--- src/rtl/uart_rx_ctrl.sv ---
// uart_rx_ctrl: sequences the UartRX clear/arm/wait handshake and buffers
// received bytes in a first-word-fall-through FIFO for the Hack CPU.
// CPU word: [15]=empty, [14]=overrun, [13:8]=0, [7:0]=head byte (0 when empty).
// Optional build macro UART_RX_CTRL_IRQ_EN adds a registered irq output
// raised at or above WATERMARK entries, or while overrun is set.
module uart_rx_ctrl #(
    parameter int unsigned DEPTH = 16,
    parameter int unsigned AW    = 4
`ifdef UART_RX_CTRL_IRQ_EN
    ,
    parameter int unsigned WATERMARK = 8
`endif
) (
    input  logic          clk,
    input  logic          reset,
    input  logic [15:0]   rx_data,
    output logic          rx_clear,
    input  logic          rd,
    output logic [15:0]   out,
    output logic [AW:0]   count
`ifdef UART_RX_CTRL_IRQ_EN
    ,
    output logic          irq
`endif
);

    localparam int unsigned CW = AW + 1;

    typedef enum logic [1:0] {
        ST_CLR  = 2'd0,
        ST_ARM  = 2'd1,
        ST_WAIT = 2'd2
    } state_t;

    state_t        state;
    state_t        state_next;

    logic          push;
    logic          empty;
    logic          full;
    logic          do_pop;
    logic          do_push;
    logic          ovr_set;
    logic          overrun;
    logic [AW-1:0] wr_ptr;
    logic [AW-1:0] rd_ptr;
    logic [7:0]    mem [DEPTH];

    // Only the status bit and the byte lane of the UartRX word are meaningful.
    logic          unused_rx_hi;
    assign unused_rx_hi = ^rx_data[14:8];

    // FSM state register; reset lands in CLR because UartRX itself has no reset.
    always_ff @(posedge clk or posedge reset) begin
        if (reset) begin
            state <= ST_CLR;
        end else begin
            state <= state_next;
        end
    end

    // Next-state: clear UartRX, wait for it to report idle, then wait for a byte.
    always_comb begin
        state_next = state;
        case (state)
            ST_CLR:  state_next = ST_ARM;
            ST_ARM:  if (rx_data[15]) state_next = ST_WAIT;
            ST_WAIT: if (!rx_data[15]) state_next = ST_CLR;
            default: state_next = ST_CLR;
        endcase
    end

    // FSM outputs: clear pulse in CLR (held low during reset), push request in WAIT.
    always_comb begin
        rx_clear = 1'b0;
        push     = 1'b0;
        case (state)
            ST_CLR:  rx_clear = ~reset;
            ST_WAIT: push     = ~rx_data[15];
            default: ;
        endcase
    end

    // FIFO qualifiers: a pop frees a slot, so a push while full succeeds with rd.
    always_comb begin
        empty   = (count == '0);
        full    = (count == CW'(DEPTH));
        do_pop  = rd & ~empty;
        do_push = push & (~full | do_pop);
        ovr_set = push & full & ~do_pop;
    end

    // Pointers, fill count and sticky overrun.
    always_ff @(posedge clk or posedge reset) begin
        if (reset) begin
            wr_ptr  <= '0;
            rd_ptr  <= '0;
            count   <= '0;
            overrun <= 1'b0;
        end else begin
            if (do_push) begin
                wr_ptr <= wr_ptr + AW'(1);
            end
            if (do_pop) begin
                rd_ptr <= rd_ptr + AW'(1);
            end
            case ({do_push, do_pop})
                2'b10:   count <= count + CW'(1);
                2'b01:   count <= count - CW'(1);
                default: ;
            endcase
            if (ovr_set) begin
                overrun <= 1'b1;
            end else if (do_pop) begin
                overrun <= 1'b0;
            end
        end
    end

    // Byte storage; contents are don't-care until counted in.
    always_ff @(posedge clk) begin
        if (do_push) begin
            mem[wr_ptr] <= rx_data[7:0];
        end
    end

    // CPU-visible word, head byte falls through combinationally.
    always_comb begin
        out = {empty, overrun, 6'b0, 8'h00};
        if (!empty) begin
            out[7:0] = mem[rd_ptr];
        end
    end

`ifdef UART_RX_CTRL_IRQ_EN
    // Level interrupt, one cycle behind the fill level / overrun it reflects.
    always_ff @(posedge clk or posedge reset) begin
        if (reset) begin
            irq <= 1'b0;
        end else begin
            irq <= (count >= CW'(WATERMARK)) | overrun;
        end
    end
`endif

endmodule

--- config.mk ---
export PLATFORM = ihp-sg13g2
export DESIGN_NAME = uart_rx_ctrl
export DESIGN_NICKNAME = d
export VERILOG_FILES = /design/src/rtl/uart_rx_ctrl.sv
export SDC_FILE = /design/constraint.sdc
export NUM_CORES = 1
export LEC_CHECK = 0
export ABC_AREA = 1
export BUFFER_PORTS_ARGS = -buffer_cell sg13g2_buf_1
export CAP_MARGIN = 30
export CORE_ASPECT_RATIO = 1.5
export CORE_MARGIN = 30
export CORE_UTILIZATION = 40
export DETAILED_ROUTE_END_ITERATION = 6
export GPL_ROUTABILITY_DRIVEN = 1
export MAX_ROUTING_LAYER = Metal4
export PLACE_DENSITY_LB_ADDON = 0.12
export SKIP_CTS_REPAIR_TIMING = 1
export SLEW_MARGIN = 20
export SYNTH_ARGS = -nofsm -noshare
export SYNTH_HDL_FRONTEND = slang
export SYNTH_SLANG_ARGS = --single-unit
--- constraint.sdc ---
create_clock -name clk -period 3.2 [get_ports clk]
set_input_delay 0.32 -clock clk [delete_from_list [all_inputs] [get_ports clk]]
set_output_delay 0.32 -clock clk [all_outputs]
set_load 0.1 [all_outputs]
# After elaboration in Yosys (flattened, before gate mapping)
# Memory sizes are Yosys's and may differ from the RTL's.
# Cells that the tools add are included.
# Widths: inputs -> output; s select.
[classes] add_sub_neg=4 eq_ne=7 n_mux=11 n_bitwise=10 n_reduce_logical=5
[op_table] op="$pmux 5 s2" count=1
[op_table] op="$add 4x1->4 const B" count=2
[op_table] op="$mux 8" count=1
[op_table] op="$mux 1" count=6
[op_table] op="$pmux 2 s3" count=1
[op_table] op="$add 5x1->5 const B" count=1
[op_table] op="$eq 5x5->1 const B" count=1
[op_table] op="$logic_not 5->1" count=1
[op_table] op="$not 1->1" count=5
[op_table] op="$sub 5x1->5 const B" count=1
[op_table] op="$and 1x1->1" count=4
[op_table] op="$eq 2x1->1 const B" count=2
[op_table] op="$eq 2x2->1 const B" count=2
[op_table] op="$mux 2" count=2
[op_table] op="$ne 2x2->1 const B" count=2
[op_table] op="$reduce_bool 2->1" count=2
[op_table] op="$logic_not 2->1" count=1
[op_table] op="$reduce_and 2->1" count=1
[op_table] op="$or 1x1->1" count=1
[word_totals] ff_bits=16 ramBits=128 inputBits=19 out_inout_bits=22 wordCells=43 mem_count=1
[memory_table] name="mem" depth=16 width=8 read_ports=1 rd_ports_with_merged_regs=0 wr=1 line_no="47" text="logic [7:0] mem [DEPTH];"

# Logic depth before layout (Yosys ltp)
# Gate-level depths: netlist of the first run.
[depth] ltp_word=7 mapped_depth=11

# Worst setup path after synthesis of the first run
# No wires, ideal clock.
[synth_timing] path_type="flip-flop to output port" from="register count[0]" to="output port out[0]" arrival_ns=1.470 t_required_ns=2.880 setup_slack_ns=1.410 stages_incl_launch_ff=5 n_path_buf=0 cell_sequence="dfrbpq_1 -> nor2_1 -> nand3_1 -> inv_1 -> a21oi_1"
[synth_between] elab_chain_cells=2
[synth_rtl] item="from (decl)" line_no="20" text="output logic [AW:0] count"
[synth_rtl] item="from (signal assigned)" line_no="108" text="2'b10: count <= count + CW'(1);"
[synth_rtl] item="from (signal assigned)" line_no="109" text="2'b01: count <= count - CW'(1);"
[synth_rtl] item="$logic_not 5->1" line_no="86" text="empty = (count == '0);"
[synth_rtl] item="net empty" line_no="39" text="logic empty;"
[synth_rtl] item="$mux 8" line_no="130" text="if (!empty) begin"
[synth_rtl] item="to (decl)" line_no="19" text="output logic [15:0] out,"
# The timed path passes the listed nets, and every way through them passes these cells.

# Final worst setup path of the first run
[layout_timing] from="register rd_ptr[1]" to="output port out[4]"
[layout_between] elab_chain_cells=2
[layout_rtl] item="from (decl)" line_no="46" text="logic [AW-1:0] rd_ptr;"
[layout_rtl] item="from (signal assigned)" line_no="105" text="rd_ptr <= rd_ptr + AW'(1);"
[layout_rtl] item="$mem_v2 16x8"
[layout_rtl] item="$mux 8" line_no="130"
# No other way between the ends.

==> results of run 1 <==
metrics by stage:
stage / worst slack, ps / cell area, µm² / hold slack (ps) / instances
6_report: 622 / 15300 / 137 / 1027
5_1_grt: 427 / 15300 / 111 / 1027
4_1_cts: 572 / 15300 / 115 / 1027
3_5_place_dp: 970 / 13700 / 278 / 962
3_3_place_gp: 971 / 13700 / 274 / 962
2_1_floorplan: 1410 / 13500 / 265 / 907
kinds of logic (layout without fill, tap and decap cells):
| family | count (synthesis) | in the layout |
|---|---|---|
| and+or+nand+nor | 360 | 360 |
| xor gates and xnor gates | 9 | 9 |
| DFF | 144 | 144 |
| other | 2 | 134 |
| AOI/OAI and AO/OA | 177 | 177 |
| buffers and inverters | 83 | 203 |
placed cells by master, fill, tap and decap left out, drive strengths merged:
| cell | count |
|---|---|
| nand2 | 187 |
| xnor2 | 8 |
| nor2 | 14 |
| a21oi | 31 |
| nand4 | 2 |
| o21ai | 133 |
| nand3b | 1 |
| inv | 45 |
| nand3 | 86 |
| dfrbpq | 144 |
| a22oi | 13 |
| or2 | 1 |
| xor2 | 1 |
| tiehi | 128 |
| tielo | 6 |
| nand2b | 64 |
| buf | 158 |
| nor3 | 5 |
flip-flops by register name, summed over array words and instances, names as in the netlist:
name,count
overrun,1
count,5
mem,128
rd_ptr,4
state,2
wr_ptr,4
final cells by class:
class	instances	area (µm²)	area share, %
Clock buffer	49	1500	9.81
Multi-Input combinational cell	546	4760	31.1
Clock inverter	16	87.1	0.568
Timing Repair Buffer	109	793	5.17
Sequential cell	144	7050	46.0
Inverter	29	160	1.04
Tie cell	134	973	6.34
worst min-delay path by stage:
stage          cells past startpoint                   end
6_report                           2  state[0]$_DFFE_PP0P_
5_1_grt                            2  state[0]$_DFFE_PP0P_
4_1_cts                            2  state[0]$_DFFE_PP0P_
3_5_place_dp                       2   mem[4][7]$_DFFE_PP_
3_3_place_gp                       2   mem[9][3]$_DFFE_PP_
2_1_floorplan                      2  mem[12][5]$_DFFE_PP_
routing by layer:
layer   global-route usage [%]  vias to the layer above  share of wire (%)
Metal5                       -                        -                  0
Metal4                       0                        0                3.4
Metal3                    9.34                       80                 42
Metal2                    15.9                     2532                 54
Metal1                       -                     3055                  -
critical path: cells and delay by family, from the launching register on:
| kind | cells | cell delay (ps) |
|---|---|---|
| DFF | 1 | 200 |
| AOI/OAI and AO/OA | 2 | 240 |
| buffers and inverters | 5 | 1100 |
| and+or+nand+nor | 3 | 360 |
power by group through the flow:
stage,clock [mW],combinational [mW],sequential [mW]
2_1_floorplan,0,1.25,3.20
3_3_place_gp,0,1.79,3.15
5_1_grt,2.28,1.97,3.16
6_report,2.17,1.78,3.13
3_5_place_dp,0,1.79,3.15
4_1_cts,2.19,1.80,3.13
==> run metrics, run 1 <==
Worst Max-Slew Pin Slew around 430 ps; CP max stage cell buf_1; first-pass GRT wire length 39300 µm; max-fanout violation count 1; outcome finished, violations left; Hold Crit Class primary input to flop; DRC violations left 0; CTS Root Cell buf_8; Overall Global Routing Usage 8.50%; Total Power about 7.1 mW; max incr delay on CP 370 ps; largest net degree at the start of global routing 17; Critical path origin rd_ptr[1]$_DFFE_PP0P_; Synth top cells by count nand2_1 (169), dfrbpq_1 (144), o21ai_1 (133); width of the die between 200 and 250 µm; failing checks fanout limit; Critical R2R Launch state[0]$_DFFE_PP0P_; RSZ-0062 raised after global routing no; CP Capture Type primary output; die area 0.0568 mm²; crit path kind flop to primary output; Post-Synthesis Cells 775; vias in the first global route 5787; TritonCTS clock tree built; Synth warnings 1; Pwr per Cell Area 461 mW/mm²; Fill cells 1857; simple-gate share of the synthesized area around a quarter; initial core utilization between 40% and 50%; WL final around 26000 µm; Util after Layout slightly below 50%; # IOs 41; Placeable Area roughly 0.031 mm²; htree depth 5; final setup vio count 0; routed wl Metal3 around 11000 µm; largest family of logic cells by synthesized area simple AND/OR/NAND/NOR gates; net switching fraction of the power around 30%; #FFs+latches synth around 140; final hold viol count 0; largest cells by area after synthesis dfrbpq_1 (56%), nand2_1 (9.7%), o21ai_1 (9.6%); flop-to-flop setup slack approximately 1500 ps; CTS Buffer Depth 3; Worst-Skew Late Latency between 300 and 400 ps; Synth top area share 56.1%; Area Overhead vs Synth 21.9%; Max Freq 388 MHz; setup TNS 0 ps; layout cell share with drive strength beyond 1 ~7.3%; most frequent cell after synthesis nand2_1; Metal4 wire length slightly below 900 µm; dpl hpwl about 19000 µm; Reg2Reg Capture Point mem[4][2]$_DFFE_PP_; Num Clock Sinks 144; Routed wire per std cell 25.1 µm; critical path arrival about 2300 ps; Sequential Power Share 44.2%; cells on worst reg2reg path 8; clock transition at the registers of the reported paths about 30 ps; Ant. Diodes 0; Slew Limit Fails 0; Logic pwr share between 20% and 30%; largest area contributor in the netlist dfrbpq_1; nets a little over 1000; via/cell ratio between 5 and 6; number of port buffers 27; Worst setup endpoint out[4]; Yosys cell types 25; cell internal pwr slightly below 5 mW; Psw 2.12 mW; XOR/XNOR Fraction of Synth Area 1.04%; Starting DRT DRC Count about 230; gr ovfl total 0; Startpoint Class flop; drt pass-1 iters 4; Critical Path Fanout Max 8; initial antenna violation count 0; Final Wtd Congestion about 0.60; standard-cell rows 57; mux cell area share after synthesis 0%; compound-gate portion of the synthesized area between 10% and 20%; Worst EP required around 2900 ps; clock skew 9.42 ps; Via Count about 5700; WL Metal2 roughly 14000 µm; n_taps 0; leakage power approximately 1100 nW; HP Start rx_data[15]; Tmin final approximately 2600 ps; Clk pwr share 30.6%; worst-path cell chain inv_1, nor2_1, buf_1, buf_2, buf_1, a22oi_1, nand3_1, nand3_1, a21oi_1, buf_1; Peak VDD IR 0.0116 V; sequential fraction of the synthesis area 56.1%; cts bufs inserted 49; Cell Area, Synth between 0.01 and 0.015 mm²; CP most frequent cell buf_1; worst rel slew slack between 80% and 90%; top_reg_cell synth dfrbpq_1; ANT nets after route 0; Final period util about four fifths; syn_area_per_cell roughly 16 µm²; Die Span Y roughly 280 µm; maxcap violations 0
(Power assumes the default switching activity.)
==> run 2: changes to the inputs <==
--- a/config.mk
+++ b/config.mk
@@ -5,7 +5,7 @@
 export SDC_FILE = /design/constraint.sdc
 export NUM_CORES = 1
 export LEC_CHECK = 0
-export ABC_AREA = 1
+export ABC_AREA = 0
 export BUFFER_PORTS_ARGS = -buffer_cell sg13g2_buf_1
 export CAP_MARGIN = 30
 export CORE_ASPECT_RATIO = 1.5
==> constraint.sdc (replaced) <==
create_clock -name clk -period 2.55 [get_ports clk]
set_input_delay 0.255 -clock clk [delete_from_list [all_inputs] [get_ports clk]]
set_output_delay 0.255 -clock clk [all_outputs]
set_load 0.1 [all_outputs]
==> run metrics, run 2 <==
Util after Layout 47.4% (-1.9 points); biggest regs mem: 128 flops, count: 5 flops; WP buf/inv 3 (-2); largest area contributor in the netlist dfrbpq_1; simple-gate share of the synthesized area 5.47% (-18 points); drt pass-1 iters 4 (unchanged); standard-cell rows 58 (+1.8%); Total Power 9.08 mW (+28%); Top reg by flops mem; crit path kind flop to primary output; CP most frequent cell buf_1; Startpoint Class flop; leakage power 1150 nW (+8.9%); commonest non-fill, non-tap cell in the layout dfrbpq_1; die area 0.0578 mm² (+1.8%); Yosys cell types 35 (+40%); initial antenna violation count 0 (unchanged); most frequent cells in the layout dfrbpq_1 (144), mux2_1 (138), tiehi (128); largest net degree at the start of global routing 17 (unchanged); initial core utilization 40.3% (-0.11 points); Die Span Y 280 µm (+0.96%); Final Wtd Congestion 0.595 (-0.13%); DRC violations left 0 (unchanged); Max Freq ~460 MHz; Post-Synthesis Cells 507 (-35%); Area Overhead vs Synth 17.6%; WL final 23400 µm (-9.2%); Overall Global Routing Usage 7.74% (-0.76 points); max reg flops 128 (unchanged); ANT nets after route 0 (unchanged); failing checks fanout limit; Area after DPL 0.0136 mm² (-1.2%); Peak VDD IR 0.00804 V (-31%); maxcap violations 0 (unchanged); XOR/XNOR Fraction of Synth Area 1.24% (+0.20 points); sequential fraction of the synthesis area 54.7% (-1.4 points); CP max stage cell buf_1; Synth top cells by count dfrbpq_1 (144), mux2_1 (138), mux4_1 (32); max incr delay on CP 330 ps (-40 ps); Hold Crit Class primary input to flop; htree depth 5 (unchanged); vias in the first global route 4696 (-19%); Placeable Area 0.0320 mm² (+2.8%); worst-path cell chain buf_2, buf_1, mux4_1, mux2_1, nor2_1, a221oi_1, buf_1; CTS Buffer Depth 3 (unchanged); most frequent cell after synthesis dfrbpq_1; Worst-Skew Late Latency 370 ps (about the same); via/cell ratio 6.03 (+9.2%); mux cell area share after synthesis 28.9% (+29 points); layout cell share with drive strength beyond 1 8.13% (+0.83 points); CP Capture Type primary output; compound-gate portion of the synthesized area 2.72% (-10 points); TritonCTS clock tree built; Synth warnings 1 (unchanged); gr ovfl total 0 (unchanged); Via Count 4297 (-24%); Critical Path Fanout Max 8 (unchanged); outcome finished, violations left; CP delay by family, top buffers and inverters; critical path arrival 1940 ps (-320 ps); CTS Root Cell buf_8; Final period util between 80% and 90%; worst rel slew slack 63.9% (-19 points); final setup vio count 0 (unchanged); syn_area_per_cell 25.4 µm² (+57%); final hold viol count 0 (unchanged); Ant. Diodes 0 (unchanged); Synth top area share 54.7% (-1.4 points); first-pass GRT wire length 35500 µm (-9.6%); Pwr per Cell Area 599 mW/mm² (+30%); Num Clock Sinks 144 (unchanged); cts bufs inserted 49 (unchanged); Worst Max-Slew Pin Slew 905 ps (+472 ps); setup TNS 0 ps (unchanged); Worst EP required 2300 ps (-580 ps); max-fanout violation count 1 (unchanged); top_reg_cell synth dfrbpq_1; Tmin final roughly 2200 ps; Slew Limit Fails 0 (unchanged); clock skew 5.07 ps (-4.34 ps); clock transition at the registers of the reported paths 20 ps (about the same); largest cells by area after synthesis dfrbpq_1 (55%), mux2_1 (19%), mux4_1 (9.5%); largest family of logic cells by synthesized area multiplexers; nets 718 (-30%); dpl hpwl 16500 µm (-14%); number of port buffers 27 (unchanged); Starting DRT DRC Count 231 (-1.3%); # IOs 41 (unchanged); Cell Area, Synth 0.0129 mm² (+2.5%); width of the die 207 µm (+0.87%); RSZ-0062 raised after global routing no; n_taps 0 (unchanged); #FFs+latches synth 144 (unchanged); Routed wire per std cell 32.8 µm (+31%); final instance area 0.0152 mm² (-1.1%)
-- run 2: area by class of cell --
type / instances / area (µm²)
sequential: 144 / 7050
multi-input combinational: 286 / 4940
tie: 134 / 973
inverter: 8 / 43.5
timing repair buffer: 76 / 564
clock inverter: 16 / 87.1
clock buffer: 49 / 1500
fill: 1761 / 16800
-- run 2: worst paths after layout --
kind / endpoint / startpoint / cells after the start / slack [ps]
worst max-delay path: out[7] / rd_ptr[0]$_DFFE_PP0P_ / 7 / 360
worst min-delay path: state[1]$_DFFE_PP0P_ / rx_data[15] / 2 / 80
worst max register to register: mem[3][7]$_DFFE_PP_ / state[0]$_DFFE_PP0P_ / 5 / 660
worst min register to register: overrun$_DFFE_PP0P_ / overrun$_DFFE_PP0P_ / 1 / 310
max in group asynchronous: wr_ptr[2]$_DFFE_PP0P_ / reset / 4 / 1850
min in group asynchronous: state[0]$_DFFE_PP0P_ / reset / 2 / 140
-- run 2: logic make-up after synthesis --
family / after synthesis
AO/OA/AOI/OAI: 34
XOR/XNOR: 11
buffers and inverters: 75
flip-flops: 144
multiplexers: 170
other: 2
AND/OR/NAND/NOR: 71
-- run 2: stage by stage --
stage / hold WS (ps) / std cells / setup slack (ps)
2_1_floorplan: 287 / 639 / 514
3_3_place_gp: 303 / 648 / 579
3_5_place_dp: 301 / 648 / 550
4_1_cts: 57.9 / 713 / 289
5_1_grt: 53.7 / 713 / 203
6_report: 77.4 / 713 / 358
-- run 2: where the power goes --
group / switching, mW / internal, mW / total [mW]
registers: 0.248 / 3.82 / 4.07
clock network: 0.811 / 1.88 / 2.69
logic: 1.25 / 1.08 / 2.33
total: 2.31 / 6.77 / 9.08
-- run 2: layer usage --
| metal | vias up | share of wire, % | global-route usage (%) | wire length, µm |
|---|---|---|---|---|
| Metal1 | 2242 | - | - | - |
| Metal5 | - | 0 | - | 0 |
| Metal2 | 2013 | 57 | 14.8 | 13400 |
| Metal3 | 42 | 42 | 8.24 | 9790 |
| Metal4 | 0 | 0.77 | 0 | 181 |
==> run 3: changes to the inputs <==
--- a/config.mk
+++ b/config.mk
@@ -8,13 +8,15 @@
 export ABC_AREA = 0
 export BUFFER_PORTS_ARGS = -buffer_cell sg13g2_buf_1
 export CAP_MARGIN = 30
+export CELL_PAD_IN_SITES_DETAIL_PLACEMENT = 1
+export CELL_PAD_IN_SITES_GLOBAL_PLACEMENT = 2
 export CORE_ASPECT_RATIO = 1.5
 export CORE_MARGIN = 30
 export CORE_UTILIZATION = 40
 export DETAILED_ROUTE_END_ITERATION = 6
 export GPL_ROUTABILITY_DRIVEN = 1
 export MAX_ROUTING_LAYER = Metal4
-export PLACE_DENSITY_LB_ADDON = 0.12
+export PLACE_DENSITY_LB_ADDON = 0.1
 export SKIP_CTS_REPAIR_TIMING = 1
 export SLEW_MARGIN = 20
 export SYNTH_ARGS = -nofsm -noshare
==> run metrics, run 3 (same netlist as run 2, synthesis figures left out) <==
Placeable Area 0.0320 mm² (unchanged); # IOs 41 (unchanged); Hold Crit Class primary input to flop; worst rel slew slack 56.1% (-7.8 points); vias in the first global route 4911 (+4.6%); gr ovfl total 0 (unchanged); Max Freq 441 MHz (-3.3%); routed wl Metal3 10400 µm (+6.3%); drt pass-1 iters 4 (unchanged); crit path kind flop to primary output; final setup vio count 0 (unchanged); Top reg by flops mem; largest net degree at the start of global routing 17 (unchanged); DRC violations left 0 (unchanged); outcome finished, violations left; Worst-Skew Late Latency 370 ps (about the same); Util after Layout 47.6% (+0.16 points); clock skew 5.39 ps (+0.317 ps); die area 0.0578 mm² (unchanged); Worst Max-Slew Pin Slew 1100 ps (+196 ps); number of port buffers 27 (unchanged); Via Count 4319 (+0.51%); flop-to-flop setup slack 650 ps (about the same); Ant. Diodes 0 (unchanged); Critical Path Fanout Max 8 (unchanged); Final period util 88.9% (+3.0 points); biggest regs mem: 128 flops, count: 5 flops; width of the die 207 µm (unchanged); Metal4 wire length 161 µm (-11%); Worst setup endpoint out[3]; setup TNS 0 ps (unchanged); initial antenna violation count 0 (unchanged); Metal2 Use GR 15.3% (+0.44 points); CTS Buffer Depth 3 (unchanged); Pwr per Cell Area 601 mW/mm² (+0.32%); via/cell ratio 6.03 (about the same); Peak VDD IR 0.00741 V (-7.9%); cts bufs inserted 49 (unchanged); maxcap violations 0 (unchanged); clock transition at the registers of the reported paths 30 ps (about the same); leakage power 1100 nW (-4.9%); Startpoint Class flop; nets 721 (+0.42%); Critical path origin rd_ptr[1]$_DFFE_PP0P_; Die Span Y 280 µm (unchanged); Tmin final 2270 ps (+75.5 ps); Reg2Reg Capture Point mem[3][4]$_DFFE_PP_; cells on worst reg2reg path 5 (unchanged); Critical R2R Launch count[2]$_DFFE_PP0P_; layout cell share with drive strength beyond 1 8.66% (+0.52 points); critical path arrival 2010 ps (+70 ps); Overall Global Routing Usage 8.06% (+0.32 points); failing checks fanout limit; standard-cell rows 58 (unchanged); Top Usage Layer GRT Metal2; ANT nets after route 0 (unchanged); DP Cell Count 651 (+0.46%); Final Wtd Congestion 0.589 (-1.0%); WL final 24600 µm (+5.0%); dpl hpwl 17500 µm (+5.9%); CTS Root Cell buf_8; Metal4 usage 0% (unchanged); Num Clock Sinks 144 (unchanged); Final Non-Filler Cells 716 (+0.42%); final hold viol count 0 (unchanged); Slew Limit Fails 0 (unchanged); max-fanout violation count 1 (unchanged); Hold Path Cell Cnt 2 (unchanged); Routed wire per std cell 34.3 µm (+4.6%); max reg flops 128 (unchanged); grt Metal3 use 8.74% (+0.49 points); n_taps 0 (unchanged); CP Capture Type primary output; Starting DRT DRC Count 142 (-39%); RSZ-0062 raised after global routing no; WL Metal2 14000 µm (+4.3%); htree depth 5 (unchanged); initial core utilization 40.3% (unchanged); Total Power 9.14 mW (+0.67%); commonest non-fill, non-tap cell in the layout dfrbpq_1; Worst EP required 2300 ps (about the same); most frequent cells in the layout dfrbpq_1 (144), mux2_1 (138), tiehi (128); first-pass GRT wire length 37100 µm (+4.4%); TritonCTS clock tree built; Area Overhead vs Synth 18.0%
[run 3: cell types whose count changed in the layout (fill, tap and decap cells not counted)]
cell and delta:
buf_2 +3, buf_8 +2, buf_1 -1, buf_4 -1
[run 3: how the worst min path moves through the flow]
stage                     slack (ps)             startpoint                    end
final                            100            rx_data[15]   state[1]$_DFFE_PP0P_
after detailed placement         300    overrun$_DFFE_PP0P_    overrun$_DFFE_PP0P_
after global placement           300    overrun$_DFFE_PP0P_    overrun$_DFFE_PP0P_
after floorplan                  290  wr_ptr[3]$_DFFE_PP0P_  wr_ptr[3]$_DFFE_PP0P_
after global routing              90            rx_data[15]   state[1]$_DFFE_PP0P_
after CTS                         80            rx_data[15]   state[1]$_DFFE_PP0P_
[run 3: area by class of cell]
class                   count  area [µm²]
multi-input cells         286        4940
clock buffers              49        1500
tie cells                 134         973
clock inverters            16        87.1
flip-flops and latches    144        7050
repair buffers             79         617
fillers                  1965       16800
inverters                   8        43.5
[run 3: routing by layer]
metal | part of all wire (%) | vias up
Metal5 | 0 | -
Metal4 | 0.66 | 0
Metal3 | 42 | 24
Metal2 | 57 | 2055
Metal1 | - | 2240
[run 3: worst max-delay path, cell delays in order (launching register included)]
cell and delay, ps:
dfrbpq_1 350, buf_2 270, buf_1 210, mux4_1 140, nand2b_1 90, o21ai_1 90
a21oi_1 120, buf_1 370
[run 3: where the power goes]
group          total (mW)  internal (mW)  switching [mW]
logic                2.34           1.11            1.24
registers            4.09           3.82           0.275
clock network        2.71           1.88           0.829
[run 3: through the flow]
step           hold slack, ps  worst slack, ps  cell area, µm²
2_1_floorplan             287              514           13900
3_3_place_gp              302              597           13600
3_5_place_dp              303              595           13600
4_1_cts                  78.3              204           15200
5_1_grt                  85.3              115           15200
6_report                 95.4              283           15200
